<file path="src/rtl/alu_sequencer_if.sv">
// Bus bundle between the instruction source, the ALU sequencer and the register/ALU datapath.
// master = sequencer side (consumes EXEC/INSTR, drives controls); slave = the other side.
interface alu_sequencer_if #(
    parameter int N    = 10,
    parameter int NREG = 8
);
    // Request handshake: EXEC acts as a valid that is only accepted while the
    // sequencer is idle (T0); BUSY low is the matching ready, and IRin marks the
    // acceptance cycle. EXEC seen while busy is dropped, never queued.
    logic            EXEC;
    logic [N-1:0]    INSTR;
    logic            IRin;
    logic [NREG-1:0] Rin;
    logic [NREG-1:0] Rout;
    logic            EXTERN;
    logic            Ain;
    logic            Gin;
    logic            Gout;
    logic [3:0]      FN;
    logic            BUSY;
    logic            DONE;
    logic            ILLEGAL;

    modport master (
        input  EXEC, INSTR,
        output IRin, Rin, Rout, EXTERN, Ain, Gin, Gout, FN, BUSY, DONE, ILLEGAL
    );

    modport slave (
        output EXEC, INSTR,
        input  IRin, Rin, Rout, EXTERN, Ain, Gin, Gout, FN, BUSY, DONE, ILLEGAL
    );
endinterface

</file>
<file path="src/rtl/alu_sequencer.sv">
// T0..T3 control sequencer for the multi-stage ALU: captures {FN, Rx, Ry} on EXEC and
// steps the bus/ALU controls. Optional macro ILLEGAL_TRAP_EN flags reserved opcodes on ILLEGAL.
module alu_sequencer #(
    parameter int N    = 10,
    parameter int NREG = 8
) (
    input  logic          CLKb,
    input  logic          RSTb,
    alu_sequencer_if.master bus,
    output logic [1:0]    dbg_state
);
    localparam int R = $clog2(NREG);

    typedef enum logic [1:0] {
        T0 = 2'd0,
        T1 = 2'd1,
        T2 = 2'd2,
        T3 = 2'd3
    } state_t;

    localparam logic [3:0] OP_LOAD = 4'b0000;
    localparam logic [3:0] OP_MOV  = 4'b0001;
    localparam logic [3:0] OP_ADD  = 4'b0010;
    localparam logic [3:0] OP_SUB  = 4'b0011;
    localparam logic [3:0] OP_INV  = 4'b0100;
    localparam logic [3:0] OP_FLP  = 4'b0101;
    localparam logic [3:0] OP_AND  = 4'b0110;
    localparam logic [3:0] OP_OR   = 4'b0111;
    localparam logic [3:0] OP_XOR  = 4'b1000;
    localparam logic [3:0] OP_LSL  = 4'b1001;
    localparam logic [3:0] OP_LSR  = 4'b1010;
    localparam logic [3:0] OP_ASR  = 4'b1011;

    typedef struct packed {
        logic [NREG-1:0] rin;
        logic [NREG-1:0] rout;
        logic            ext;
        logic            ain;
        logic            gin;
        logic            gout;
        logic [3:0]      fn;
        logic            done;
        logic            ill;
    } ctrl_t;

    state_t          state;
    logic [3:0]      ir_op;
    logic [R-1:0]    ir_rx;
    logic [R-1:0]    ir_ry;
    ctrl_t           ctrl;

    // Register indices that do not exist (non power-of-2 NREG) select nothing.
    function automatic logic [NREG-1:0] onehot(input logic [R-1:0] idx);
        logic [NREG-1:0] oh;
        oh = '0;
        for (int i = 0; i < NREG; i++) begin
            oh[i] = (int'(idx) == i);
        end
        return oh;
    endfunction

    function automatic state_t advance(input state_t st);
        state_t nx;
        case (st)
            T1:      nx = T2;
            T2:      nx = T3;
            default: nx = T0;
        endcase
        return nx;
    endfunction

    function automatic logic is_binary(input logic [3:0] op);
        return (op == OP_ADD) || (op == OP_SUB) || (op == OP_AND) ||
               (op == OP_OR)  || (op == OP_XOR);
    endfunction

    function automatic logic is_unary(input logic [3:0] op);
        return (op == OP_INV) || (op == OP_FLP) || (op == OP_LSL) ||
               (op == OP_LSR) || (op == OP_ASR);
    endfunction

    // Control word to present while in step st for the given instruction.
    function automatic ctrl_t decode(input state_t st, input logic [3:0] op,
                                     input logic [R-1:0] rx, input logic [R-1:0] ry);
        ctrl_t c;
        c = '0;
        if (op == OP_LOAD) begin
            if (st == T1) begin
                c.ext  = 1'b1;
                c.rin  = onehot(rx);
                c.done = 1'b1;
            end
        end else if (op == OP_MOV) begin
            if (st == T1) begin
                c.rout = onehot(ry);
                c.rin  = onehot(rx);
                c.done = 1'b1;
            end
        end else if (is_binary(op)) begin
            case (st)
                T1: begin
                    c.rout = onehot(rx);
                    c.ain  = 1'b1;
                end
                T2: begin
                    c.rout = onehot(ry);
                    c.gin  = 1'b1;
                    c.fn   = op;
                end
                T3: begin
                    c.gout = 1'b1;
                    c.rin  = onehot(rx);
                    c.done = 1'b1;
                end
                default: c = '0;
            endcase
        end else if (is_unary(op)) begin
            case (st)
                T1: begin
                    c.rout = onehot(ry);
                    c.gin  = 1'b1;
                    c.fn   = op;
                end
                T2: begin
                    c.gout = 1'b1;
                    c.rin  = onehot(rx);
                    c.done = 1'b1;
                end
                default: c = '0;
            endcase
        end else begin
            // Reserved opcodes finish in one step without touching the datapath.
            if (st == T1) begin
                c.done = 1'b1;
`ifdef ILLEGAL_TRAP_EN
                c.ill  = 1'b1;
`else
                c.ill  = 1'b0;
`endif
            end
        end
        return c;
    endfunction

    always_ff @(posedge CLKb) begin
        if (!RSTb) begin
            state <= T0;
            ir_op <= '0;
            ir_rx <= '0;
            ir_ry <= '0;
            ctrl  <= '0;
        end else if (state == T0) begin
            if (bus.EXEC) begin
                ir_op <= bus.INSTR[N-1 -: 4];
                ir_rx <= bus.INSTR[N-5 -: R];
                ir_ry <= bus.INSTR[N-5-R -: R];
                state <= T1;
                ctrl  <= decode(T1, bus.INSTR[N-1 -: 4], bus.INSTR[N-5 -: R],
                                bus.INSTR[N-5-R -: R]);
            end else begin
                ctrl <= '0;
            end
        end else if (ctrl.done) begin
            state <= T0;
            ctrl  <= '0;
        end else begin
            state <= advance(state);
            ctrl  <= decode(advance(state), ir_op, ir_rx, ir_ry);
        end
    end

    // IRin is the only output allowed to follow EXEC combinationally.
    assign bus.IRin    = bus.EXEC & (state == T0);
    assign bus.Rin     = ctrl.rin;
    assign bus.Rout    = ctrl.rout;
    assign bus.EXTERN  = ctrl.ext;
    assign bus.Ain     = ctrl.ain;
    assign bus.Gin     = ctrl.gin;
    assign bus.Gout    = ctrl.gout;
    assign bus.FN      = ctrl.fn;
    assign bus.DONE    = ctrl.done;
    assign bus.ILLEGAL = ctrl.ill;
    assign bus.BUSY    = (state != T0);
    assign dbg_state   = state;
endmodule

</file>
<file path="src/flat_wrapper.sv">
// flat-port wrapper written by rule: the top's interface ports become plain ports
module alu_sequencer_flat 
#(
    parameter int N    = 10,
    parameter int NREG = 8
)
  (CLKb, RSTb, dbg_state, bus_EXEC, bus_INSTR, bus_IRin, bus_Rin, bus_Rout, bus_EXTERN, bus_Ain, bus_Gin, bus_Gout, bus_FN, bus_BUSY, bus_DONE, bus_ILLEGAL);
  alu_sequencer_if #(.N(N), .NREG(NREG)) bus_i ();
  input  logic CLKb;
  input  logic RSTb;
  output logic [1:0] dbg_state;
  input wire logic [$bits(bus_i.EXEC)-1:0] bus_EXEC;
  input wire logic [$bits(bus_i.INSTR)-1:0] bus_INSTR;
  output wire logic [$bits(bus_i.IRin)-1:0] bus_IRin;
  output wire logic [$bits(bus_i.Rin)-1:0] bus_Rin;
  output wire logic [$bits(bus_i.Rout)-1:0] bus_Rout;
  output wire logic [$bits(bus_i.EXTERN)-1:0] bus_EXTERN;
  output wire logic [$bits(bus_i.Ain)-1:0] bus_Ain;
  output wire logic [$bits(bus_i.Gin)-1:0] bus_Gin;
  output wire logic [$bits(bus_i.Gout)-1:0] bus_Gout;
  output wire logic [$bits(bus_i.FN)-1:0] bus_FN;
  output wire logic [$bits(bus_i.BUSY)-1:0] bus_BUSY;
  output wire logic [$bits(bus_i.DONE)-1:0] bus_DONE;
  output wire logic [$bits(bus_i.ILLEGAL)-1:0] bus_ILLEGAL;
  assign bus_i.EXEC = bus_EXEC;
  assign bus_i.INSTR = bus_INSTR;
  assign bus_IRin = bus_i.IRin;
  assign bus_Rin = bus_i.Rin;
  assign bus_Rout = bus_i.Rout;
  assign bus_EXTERN = bus_i.EXTERN;
  assign bus_Ain = bus_i.Ain;
  assign bus_Gin = bus_i.Gin;
  assign bus_Gout = bus_i.Gout;
  assign bus_FN = bus_i.FN;
  assign bus_BUSY = bus_i.BUSY;
  assign bus_DONE = bus_i.DONE;
  assign bus_ILLEGAL = bus_i.ILLEGAL;
  alu_sequencer #(.N(N), .NREG(NREG)) u_core (.CLKb(CLKb), .RSTb(RSTb), .bus(bus_i), .dbg_state(dbg_state));
endmodule
</file>
<file path="config.mk">
export PLATFORM = ihp-sg13g2
export DESIGN_NAME = alu_sequencer_flat
export DESIGN_NICKNAME = d
export VERILOG_FILES = /design/src/rtl/alu_sequencer_if.sv /design/src/rtl/alu_sequencer.sv /design/src/flat_wrapper.sv
export SDC_FILE = /design/constraint.sdc
export NUM_CORES = 1
export LEC_CHECK = 0
export ABC_AREA = 1
export BUFFER_PORTS_ARGS = -buffer_cell sg13g2_buf_2
export CAP_MARGIN = 20
export CORE_MARGIN = 24
export CORE_UTILIZATION = 61
export CTS_BUF_LIST = sg13g2_buf_4 sg13g2_buf_8
export CTS_CLUSTER_DIAMETER = 80
export DETAILED_ROUTE_END_ITERATION = 12
export PLACE_DENSITY = 0.89
export RECOVER_POWER = 100
export SYNTH_ARGS = -nofsm -noshare
export SYNTH_HDL_FRONTEND = slang
export SYNTH_SLANG_ARGS = --single-unit
</file>
<file path="constraint.sdc">
create_clock -name CLKb -period 2 [get_ports CLKb]
set_clock_uncertainty 0.05 [all_clocks]
set_input_delay 0.1 -clock CLKb [delete_from_list [all_inputs] [get_ports CLKb]]
set_output_delay 0.1 -clock CLKb [all_outputs]
set_load 0.05 [all_outputs]
</file>
== After elaboration in Yosys (flattened, before gate mapping) ==
Index checks and enable logic that the tools add are counted.

* Flip-flop bits (word level): 38
* Bits in latches: 0
* RAM bits: 0
* Bits in read-only memories: 0
* Input port bits: 13
* Output and inout port bits: 30
* Word-level logic and storage cells: 151
* Memories: 0

* Add/sub/neg operators: 0
* Multiply operators: 0
* Divide/modulo/power cells: 0
* Magnitude comparators: 0
* Equal/unequal tests: 56
* Shift-type cells: 0
* Multiplexer cells: 56
* Bitwise logic cells: 1
* Reductions and logical operators: 25

{| class="wikitable"
|+ Operators with widths
! operator !! count
|-
| 2-to-1 mux 26 bit || 4
|-
| 2-to-1 mux 8 bit || 13
|-
| == test 3 bit, second input constant || 16
|-
| == test 4 x 3 -> 1 bit, second input constant || 8
|-
| == test 4 bit, second input constant || 8
|-
| 2-to-1 mux 16 bit || 2
|-
| == test 3 x 2 -> 1 bit, second input constant || 8
|-
| 2-to-1 mux 24 bit || 1
|-
| 2-to-1 mux 2 bit || 11
|-
| 2-to-1 mux 4 bit || 5
|-
| == test 4 x 2 -> 1 bit, second input constant || 4
|-
| logical OR 1 bit || 16
|-
| 2-to-1 mux 1 bit || 16
|-
| one-hot mux 8 bit (2 select lines) || 1
|-
| == test 3 x 1 -> 1 bit, second input constant || 4
|-
| zero test 3 bit || 4
|-
| == test 4 x 1 -> 1 bit, second input constant || 2
|-
| zero test 4 bit || 2
|-
| 2-to-1 mux 7 bit || 1
|-
| == test 2 bit, second input constant || 3
|-
| 2-to-1 mux 6 bit || 1
|-
| == test 2 x 1 -> 1 bit, second input constant || 2
|-
| one-hot mux 2 bit (2 select lines) || 1
|-
| zero test 2 bit || 1
|-
| other kinds (4) || 4
|}

== Logic depth before layout (Yosys ltp) ==
Gate-level depths: netlist (run 1).

* Depth in word-level cells: 13
* Mapped depth: 9
* Depth with buffers taken out: 9

== Worst setup path before layout (run 1) ==
Ideal clock, no wire load.

* Path type: flip-flop to flip-flop
* From: register u_core.state[0] (netlist: u_core.dbg_state[0])
* To: register u_core.ctrl, in the netlist u_core.bus.Rout[0]
* Setup time: 0.120 ns
* Data arrival time: 0.910 ns
* Required time: 1.830 ns
* Setup slack: 0.920 ns
* Cell stages (with the launch flop): 7
* Buffers on the path: 0
* Period minus slack after synthesis: 1.080 ns
* Cell sequence: dfrbpq_1 -> nand2_1 -> nor2_1 -> nand3_1 -> nor3_1 -> nor2_1 -> nor2b_1

* Longest elaborated chain between the ends: 13
* Elaborated cells between the ends (all ways): 18
* Classes of those cells: 4 x eq/ne; 13 x mux; 1 x reduce/logical

{| class="wikitable"
|+ RTL lines
! what !! RTL line !! RTL
|-
| start: declaration || alu_sequencer.sv:46 || <nowiki>state_t state;</nowiki>
|-
| start signal: assignment || alu_sequencer.sv:167 || <nowiki>state <= advance(state);</nowiki>
|-
| == test 2 bit or == test 2 x 1 -> 1 bit (tied branches) || alu_sequencer.sv:64 || <nowiki>case (st)</nowiki>
|-
| one-hot mux 2 bit (2 select lines) || alu_sequencer.sv:64 ||
|-
| 2-to-1 mux 2 bit || alu_sequencer.sv:163 || <nowiki>end else if (ctrl.done) begin</nowiki>
|-
| 2-to-1 mux 2 bit || alu_sequencer.sv:152 || <nowiki>end else if (state == T0) begin</nowiki>
|-
| 2-to-1 mux 2 bit || alu_sequencer.sv:146 || <nowiki>if (!RSTb) begin</nowiki>
|-
| == test 2 x 1 -> 1 bit || alu_sequencer.sv:94, alu_sequencer.sv:100, alu_sequencer.sv:118 ||
|-
| 2-to-1 mux 8 bit || alu_sequencer.sv:118 || <nowiki>case (st)</nowiki>
|-
| 2-to-1 mux 24 bit || alu_sequencer.sv:117 || <nowiki>end else if (is_unary(op)) begin</nowiki>
|-
| 2-to-1 mux 26 bit || alu_sequencer.sv:99 || <nowiki>end else if (is_binary(op)) begin</nowiki>
|-
| 2-to-1 mux 16 bit || alu_sequencer.sv:93 || <nowiki>end else if (op == OP_MOV) begin</nowiki>
|-
| 2-to-1 mux 8 bit || alu_sequencer.sv:87 || <nowiki>if (op == OP_LOAD) begin</nowiki>
|-
| 2-to-1 mux 26 bit || alu_sequencer.sv:163 ||
|-
| 2-to-1 mux 26 bit (*) || alu_sequencer.sv:152 ||
|-
| end signal: assignment || alu_sequencer.sv:158 || <nowiki>ctrl <= decode(T1, bus.INSTR[N-1 -: 4], bus.INSTR[N-5 -: R],</nowiki>
|-
| end signal: assignment || alu_sequencer.sv:168 || <nowiki>ctrl <= decode(advance(state), ir_op, ir_rx, ir_ry);</nowiki>
|-
| end: declaration || alu_sequencer.sv:50 || <nowiki>ctrl_t ctrl;</nowiki>
|}

Every way passes the cells marked *; elsewhere a longest branch is shown, timed or not. The select of a mux whose other input is x is not followed.
A chain may end at the register's enable or synchronous reset.

== Worst setup path after layout (run 1) ==
Ends and elaborated chain as after synthesis.

==> impl_metrics.toml, run 1 <==
[status]
status = "complete, no violations"

[place]
dp_hpwl_um = 5260
placement.io_buffers = 41
place.gp.congestion = 0.499

[timing]
report.final.slew_viol_count = 0
clock.fmax_ghz = 0.758
drv_fanout = 0
whs_ns = 0.00897
finalSetupViolations = 0
worstMarginPinSlew_ns = 0.237
rsz0062_at_grt = "false"
slew_headroom_pct = 90.5
post-route-period-util_pct = 65.9
tns_ns = 0
min_period_ns = 1.32
hold_viol = 0

[setup_path]
cp-start-kind = "flip-flop"
crit_fanout = 8
worstSetupPathType = "reg2reg"
slowest_delay_ns = 0.20
reg2reg_depth = 8
critPathRequiredTime_ns = 2.05
slowest_stage = "dfrbpq_1"
end_kind = "flip-flop"
path_buf_inv = 2
crit_arrival_ns = 1.37
path_delay_family = "simple AND/OR/NAND/NOR gates"
cp.depth = 8
worstPathCellList = "nor2_1, nand2_1, inv_1, buf_1, nand3_1, nand2_1, nor2_1, nor2b_1"

[clock_network]
cts_sinks = 37
clkTransAtPathRegs_ns = 0.05
cts_tree = "done"
htreeDepth = 3
clock_latency_ns = 0.23
clk_path_buf_depth = 2
cts_made_buffers = 9
ctsRootBufferMaster = "buf_4"
cts_resized = 0

[finish]
layout_commonest_cell = "nand2_1"
utilization_pct = 77.4
antenna_cells = 0
final_layout_size_suffix_gt1_share_pct = 9.70
mostFrequentLayoutCells = "40 x nand2_1, 37 x buf_1, 37 x dfrbpq_1, 37 x tiehi"
syn2layout_area_growth_pct = 19.0
final_nets = 342

[die]
io_pins = 43
core-area_um2 = 5450
dieArea_um2 = 15400
initial_core_util_pct = 65.1
nWellTaps = 0
die_w_um = 124
die_y_um = 124
rows = 19

[grt]
antenna_found_initial = 0
grt_pass1_vias = 1701
overflow = 0
grt.total_usage_pct = 5.96
grt_max_degree = 9
grt_pass1_wl_um = 10400

[worst_hold_path]
worstHoldPathType = "in2reg"
hold_depth = 3

[routing]
drtIter0Drc = 98
finalWirelength_um = 6400
wl_metal3_um = 2780
route.detailed.drc = 0
drtPass1Iterations = 4
routed.top_layer = "Metal4"
drt-metal2-wl_um = 3510
wl_per_cell_um = 19.4
ant_nets = 0
dr_wl_metal4_um = 109
via_per_inst = 5.33
vias = 1760

[logic_synthesis]
yosysUniqueCellTypes = 24
syn_inst = 239
synth_seq_cells = 37
synth_area_per_cell_um2 = 14.8
yosysSeqAreaShare_pct = 51.1
synth_warnings = 1
syn_area_um2 = 3550

[job]
cap_violations = 0

[power]
p_per_area_nw_per_um2 = 394
total_leakage_power_uw = 0.0913
ir_worst_vdd_uv = 3480
## report_power, final
group          switching (uW)  total, uW  internal (uW)
combinational             176        236           59.9
sequential               25.6       1090           1060
clock                     172        342            169
## final timing paths
kind                            slack (ns)                             to                        startpoint
worst min-delay path                 0.009   u_core.ir_op[3]$_SDFFE_PN0P_                              RSTb
worst min register to register        0.28   u_core.ir_op[0]$_SDFFE_PN0P_      u_core.ir_op[0]$_SDFFE_PN0P_
worst max register to register        0.68  u_core.bus.Rout[0]$_SDFF_PN0_  u_core.dbg_state[0]$_SDFFE_PN0P_
worst max-delay path                  0.68  u_core.bus.Rout[0]$_SDFF_PN0_  u_core.dbg_state[0]$_SDFFE_PN0P_
## area by class of cell
| type | instances | area (um2) |
|---|---|---|
| Clock buffer | 9 | 131 |
| Clock inverter | 3 | 16.3 |
| Fill cell | 266 | 1230 |
| Inverter | 27 | 151 |
| Multi-Input combinational cell | 166 | 1440 |
| Sequential cell | 37 | 1810 |
| Tie cell | 38 | 276 |
| Timing Repair Buffer | 50 | 394 |
## tightest hold or removal path: stages
cell     delay, ns
buf_2         0.09
o21ai_1       0.04
a21oi_1       0.03
## synth_stat cells, drive strengths merged
| master | instances | share of area, % |
|---|---|---|
| nand3 | 28 | 7.2 |
| buf | 7 | 2.8 |
| and3 | 1 | 0.36 |
| inv | 27 | 4.4 |
| tiehi | 1 | 0.20 |
| nand2b | 1 | 0.26 |
| dfrbpq | 37 | 51 |
| a22oi | 1 | 0.31 |
| nor2 | 26 | 5.8 |
| o21ai | 16 | 4.1 |
| tielo | 1 | 0.20 |
| nor2b | 9 | 2.4 |
| nand2 | 41 | 8.7 |
| a21oi | 17 | 4.5 |
| nor3 | 26 | 7.7 |
## kinds of logic (layout without fill, tap and decap cells)
group / count (synthesis) / count (layout) / share of synthesized area, %
AO/OA/AOI/OAI: 34 / 34 / 8.90
buffers and inverters: 34 / 89 / 7.16
flip-flops: 37 / 37 / 51.1
other: 2 / 38 / 0.409
AND/OR/NAND/NOR: 132 / 132 / 32.4
## per-layer routing
metal / up-vias / GRT usage, %
Metal2: 767 / 15.5
Metal5: - / 0
Metal4: 0 / 0
Metal3: 34 / 9.10
Metal1: 959 / -
## registers in the layout (all words and copies together) (netlist names), 2 cells and up
register,flops
u_core.bus.Rout,8
u_core.ir_ry,3
u_core.dbg_state,2
u_core.bus.Rin,8
u_core.bus.FN,4
u_core.ir_rx,3
u_core.ir_op,4
## per-stage QoR
step	area [um2]	worst slack, ns	power, uW	instances
6_report	4220	0.682	1660	330
5_1_grt	4220	0.557	1730	330
4_1_cts	4300	0.784	1680	330
3_5_place_dp	4140	0.854	1350	317
3_3_place_gp	4140	0.882	1340	317
2_1_floorplan	3810	0.920	1280	275
## timing repair
action	CTS	global route
setup buffers	0	0
hold buffers	1	0
setup endpoints to repair	0	0
hold endpoints to repair	1	0
Power figures use the tool's default switching activity.
==> run 2: changes to the inputs <==
ABC_AREA = 0   (was 1)
CORE_UTILIZATION = 50   (was 61)
PLACE_DENSITY = 0.78   (was 0.89)
clock period = 1.1 ns   (was 2 ns; I/O delays follow)
==> run 2 against run 1 <==
Net effect: worst setup slack worse by 0.68 ns; hold slack improved by 0.027 ns; sequential share of layout area shrank 3.0 points; design area grew 8.1%; die area is 9.5% higher; sequential power up 75%; area after synthesis shrank 5.1%; synthesized cell count shrank 13%; clock power is 88% higher; clock-buffer cell count did not move; fmax grew 20%; first-iteration DRC count up 5.1%.
==> impl_metrics.toml, run 2 <==
[status]
status = "complete, no violations"

[die]
io_pins = 43
die_w_um = 130
rows = 21
initial_core_util_pct = 51.9
die_y_um = 130
nWellTaps = 0
core-area_um2 = 6480
dieArea_um2 = 16900

[clock_network]
cts_made_buffers = 9
ctsRootBufferMaster = "buf_4"
htreeDepth = 3
clock_latency_ns = 0.23
clk_path_buf_depth = 2
clkTransAtPathRegs_ns = 0.04
cts_tree = "done"
cts_sinks = 37

[routing]
wl_per_cell_um = 22.9
drtPass1Iterations = 4
drtIter0Drc = 103
via_per_inst = 5.47
vias = 1837
route.detailed.drc = 0
ant_nets = 0
finalWirelength_um = 7690

[grt]
overflow = 0
grt_pass1_wl_um = 11300
grt_pass1_vias = 1770
grt.total_usage_pct = 5.90
grt_max_degree = 9
antenna_found_initial = 0

[setup_path]
path_delay_family = "compound AO/OA/AOI/OAI gates"
timing.rr.start = "u_core.ir_op[3]$_SDFFE_PN0P_"
crit_fanout = 7
path_buf_inv = 3
cp-start-kind = "flip-flop"
slowest_delay_ns = 0.19
critPathMostFrequentCell = "buf_2"
worstSetupPathType = "reg2reg"
critPathRequiredTime_ns = 1.14
crit_path_start = "u_core.ir_op[3]$_SDFFE_PN0P_"
end_kind = "flip-flop"
slowest_stage = "dfrbpq_2"
crit_arrival_ns = 1.14
worstPathCellList = "buf_2, inv_2, buf_2, a22oi_1, or2_1, a21o_2, o21ai_1"

[finish]
mostFrequentLayoutCells = "48 x buf_1, 37 x tiehi, 31 x nand2_1, 31 x dfrbpq_1, 25 x a21oi_1"
utilization_pct = 70.4
final_layout_size_suffix_gt1_share_pct = 17.3
final_nets = 345
antenna_cells = 0
fin_cells = 336
fill_cells = 323
layout_commonest_cell = "buf_1"
syn2layout_area_growth_pct = 35.5

[timing]
rsz0062_at_grt = "true"
hold_viol = 0
drv_fanout = 0
whs_ns = 0.0361
clock.fmax_ghz = 0.910
finalSetupViolations = 0
worstMarginPinSlew_ns = 0.248
post-route-period-util_pct = 99.9
min_period_ns = 1.10
report.final.slew_viol_count = 0
tns_ns = 0
slew_headroom_pct = 90.1

[logic_synthesis]
synth_warnings = 1
synth_seq_cells = 37
synthTopCellsByArea = "dfrbpq_1 54%, a21oi_1 6.7%, nand2_1 6.7%, nor2_1 4.5%, nor2b_1 2.7%"
yosysUniqueCellTypes = 32
netlist_top_cells_count = "37 x dfrbpq_1, 31 x nand2_1, 25 x a21oi_1, 21 x nor2_1"
synth_area_per_cell_um2 = 16.1
syn_inst = 209
yosys.area.top_type_share_pct = 53.9
synth_top_area_cell = "dfrbpq_1"
yosysSeqAreaShare_pct = 53.9
synthFlopType = "dfrbpq_1"
syn_area_um2 = 3360
synth_most_common_cell = "dfrbpq_1"

[job]
cap_violations = 0

[power]
ir_worst_vdd_uv = 3380
p_per_area_nw_per_um2 = 644
total_leakage_power_uw = 0.140
report.power.total_uw = 2930

[place]
placement.io_buffers = 41
dp_hpwl_um = 5590
dp_cells = 300
place.gp.congestion = 0.481

[worst_hold_path]
holdCritStartpoint = "bus_INSTR[9]"
worstHoldPathType = "in2reg"
## run 2: area by class of cell
type	instances	area [um2]	share of cell area, %
multi-input cells	157	1480	32.6
tie cells	38	276	6.05
flip-flops and latches	37	1820	40.0
clock buffers	9	131	2.87
inverters	6	39.9	0.875
clock inverters	6	32.7	0.716
repair buffers	83	773	17.0
## run 2: where the power goes
group | switching (uW) | internal (uW)
logic | 234 | 145
registers | 31.6 | 1880
clock network | 327 | 316
total | 593 | 2340
## run 2: routing by layer
layer	routed length (um)	vias to the layer above	part of all wire, %	GRT usage (%)
Metal5	0	-	0	0
Metal4	456	0	5.9	0
Metal3	3160	85	41	8.85
Metal2	4080	790	53	15.5
Metal1	-	962	-	-
## run 2: repair_timing
action	in CTS	in global routing
pin swaps	5	27
resized for setup	6	22
hold buffers	7	1
setup buffers	4	9
endpoints found under the hold margin	8	1
setup endpoints to repair	8	24
## run 2: logic make-up after synthesis
kind of cell           Yosys count  share of synthesized area, %
multiplexers                     1                         0.539
flip-flops                      37                          53.9
other                            2                         0.432
AO/OA/AOI/OAI                   46                          13.3
AND/OR/NAND/NOR                110                          28.6
buffers and inverters           13                          3.24
## run 2: tightest hold or removal path: stages
cell and delay (ns):
buf_2 0.09, nor4_1 0.05, nor2b_1 0.07
## run 2: final timing paths
check / slack, ns / to / cells after the start
worst max-delay path: 0.0008 / u_core.bus.Rin[3]$_SDFF_PN0_ / 7
worst min-delay path: 0.04 / u_core.bus.EXTERN$_SDFF_PN0_ / 3
worst max register to register: 0.0008 / u_core.bus.Rin[3]$_SDFF_PN0_ / 7
worst min register to register: 0.28 / u_core.ir_op[2]$_SDFFE_PN0P_ / 2
## run 2: metrics by stage
stage          worst slack, ns  cell area [um2]
2_1_floorplan           0.0668             3630
4_1_cts                0.00406             4410
6_report              0.000767             4560
3_5_place_dp          -0.00758             4080
5_1_grt                -0.0599             4560
3_3_place_gp            0.0355             4080
==> run 3: changes to the inputs <==
--- a/constraint.sdc
+++ b/constraint.sdc
@@ -4,2 +4,2 @@
 set_output_delay 0.055 -clock CLKb [all_outputs]
-set_load 0.05 [all_outputs]
+set_load 0.01 [all_outputs]
==> run 3 against run 2 <==
Net effect: the flow now finishes with violations (negative setup slack); routed wire length shrank 7.1%; first-iteration DRC count up 38%; sequential power is essentially flat; via count is 0.82% lower; non-clock buffer count shrank 5; flip-flop and latch count did not move; global-route usage is 0.22 points lower; fmax is 2.2% lower; core utilization decreased by 1.6 points; critical path type unchanged.
==> impl_metrics.toml, run 3 (synthesis gave the netlist of run 2 again) <==
[setup_path]
crit_arrival_ns = 1.16
end_kind = "flip-flop"
worstSetupPathType = "reg2reg"
cp-start-kind = "flip-flop"
critPathRequiredTime_ns = 1.14
crit_fanout = 5

[timing]
hold_viol = 0
clock.fmax_ghz = 0.889
worstMarginPinSlew_ns = 0.221
report.final.slew_viol_count = 0
min_period_ns = 1.12
rsz0062_at_grt = "true"
post-route-period-util_pct = 102
finalSetupViolations = 4
drv_fanout = 0
fin_ws_ns = -0.0242
slew_headroom_pct = 91.2

[die]
die_w_um = 130
io_pins = 43
dieArea_um2 = 16900
die_y_um = 130
initial_core_util_pct = 51.9
rows = 21
core-area_um2 = 6480
nWellTaps = 0

[status]
status = "finished, violations left"
violations = "negative setup slack"

[power]
comb_power_share_pct = 11.0
total_leakage_power_uw = 0.145
p_int_uw = 2320
p_per_area_nw_per_um2 = 637
pwr-share-seq_pct = 67.2
switching_share_pct = 18.2
ir_worst_vdd_uv = 13500
p_sw_uw = 517
pwr-share-clk_pct = 21.7

[finish]
syn2layout_area_growth_pct = 32.5
mostFrequentLayoutCells = "49 x buf_1, 37 x tiehi, 33 x dfrbpq_1"
fill_cells = 339
fin_cells = 328
final_nets = 340
antenna_cells = 0
final_layout_size_suffix_gt1_share_pct = 14.9
layout_commonest_cell = "buf_1"

[routing]
wl_per_cell_um = 21.8
drt-metal2-wl_um = 3760
finalWirelength_um = 7150
wl_metal3_um = 3080
via_per_inst = 5.55
drtIter0Drc = 142
route.detailed.drc = 0
vias = 1822
drtPass1Iterations = 4
dr_wl_metal4_um = 302
ant_nets = 0

[worst_hold_path]
worstHoldPathType = "in2reg"

[clock_network]
clk_path_buf_depth = 2
cts_sinks = 37
clkTransAtPathRegs_ns = 0.04
ctsRootBufferMaster = "buf_4"
cts_tree = "done"
cts_made_buffers = 9
clock_latency_ns = 0.23
htreeDepth = 3

[grt]
antenna_found_initial = 0
grt_pass1_vias = 1821
grt.total_usage_pct = 5.68
grt_max_degree = 9
grt_pass1_wl_um = 11000
overflow = 0

[job]
cap_violations = 0

[place]
placement.io_buffers = 41
place.gp.congestion = 0.476
post-place-ws_ns = -0.0377
dp_cells = 300
dp_hpwl_um = 5380
run 3: changes by cell type in the layout (fill, tap and decap cells not counted):
cell | before | now
buf_8 | 3 | 1
inv_1 | 10 | 8
dfrbpq_1 | 31 | 33
inv_2 | 1 | 0
buf_4 | 10 | 11
buf_2 | 23 | 19
dlygate4sd3_1 | 8 | 7
dfrbpq_2 | 6 | 4
buf_1 | 48 | 49
nor2_1 | 19 | 20
nor2_2 | 3 | 2
run 3: worst max-delay path, cell delays in order, from the launching register on:
cell and delay, ns:
dfrbpq_1 0.20, nor2_2 0.11, buf_2 0.11, buf_8 0.07, nand4_1 0.16, nor3_2 0.14, a21oi_1 0.06, a21oi_1 0.09
run 3: per-layer routing:
| metal | vias to the layer above | GRT usage (%) | part of all wire, % |
|---|---|---|---|
| Metal5 | - | 0 | 0.11 |
| Metal4 | 2 | 0 | 4.2 |
| Metal3 | 62 | 8.97 | 43 |
| Metal2 | 811 | 14.4 | 53 |
| Metal1 | 947 | - | - |
run 3: path summary, 6_finish.rpt:
| kind | slack, ns | to | depth (start not counted) | start |
|---|---|---|---|---|
| worst min register to register | 0.28 | u_core.bus.FN[3]$_SDFF_PN0_ | 2 | u_core.ir_op[3]$_SDFFE_PN0P_ |
| worst min-delay path | 0.02 | u_core.ir_ry[2]$_SDFFE_PN0P_ | 3 | bus_INSTR[2] |
| worst max register to register | -0.02 | u_core.bus.Rout[3]$_SDFF_PN0_ | 7 | u_core.dbg_state[0]$_SDFFE_PN0P_ |
| worst max-delay path | -0.02 | u_core.bus.Rout[3]$_SDFF_PN0_ | 7 | u_core.dbg_state[0]$_SDFFE_PN0P_ |
run 3: final cells by class:
type	count	area [um2]	share of cell area [%]
clock buffer	9	131	2.93
clock inverter	3	16.3	0.366
inverter	6	38.1	0.855
multi-input combinational	157	1480	33.2
sequential	37	1820	40.8
tie	38	276	6.19
timing repair buffer	78	695	15.6
run 3: per-stage QoR:
step	setup TNS (ns)	total power (uW)	instance area [um2]	utilization (%)	hold WS, ns
after floorplan	0	2080	3630	-	0.102
after global placement	0	2180	4080	62.9	0.192
after detailed placement	-0.0787	2180	4080	62.9	0.194
after CTS	0	2820	4370	67.5	0.00967
after global routing	-1.07	2940	4460	68.8	0.0107
final	-0.0423	2840	4460	68.8	0.0178
run 3: power groups by stage:
stage	Combinational (uW)	Sequential (uW)	Clock, uW
floorplan	152	1930	0
global placement	255	1930	0
detailed placement	258	1930	0
CTS	284	1900	630
global route	348	1910	686
finish	313	1910	617
run 3: repair_timing:
item	CTS	global route
resized for setup	5	14
setup buffers	2	7
hold buffers	7	0
endpoints found under the hold margin	9	0
pin swaps	6	18
setup endpoints to repair	10	22
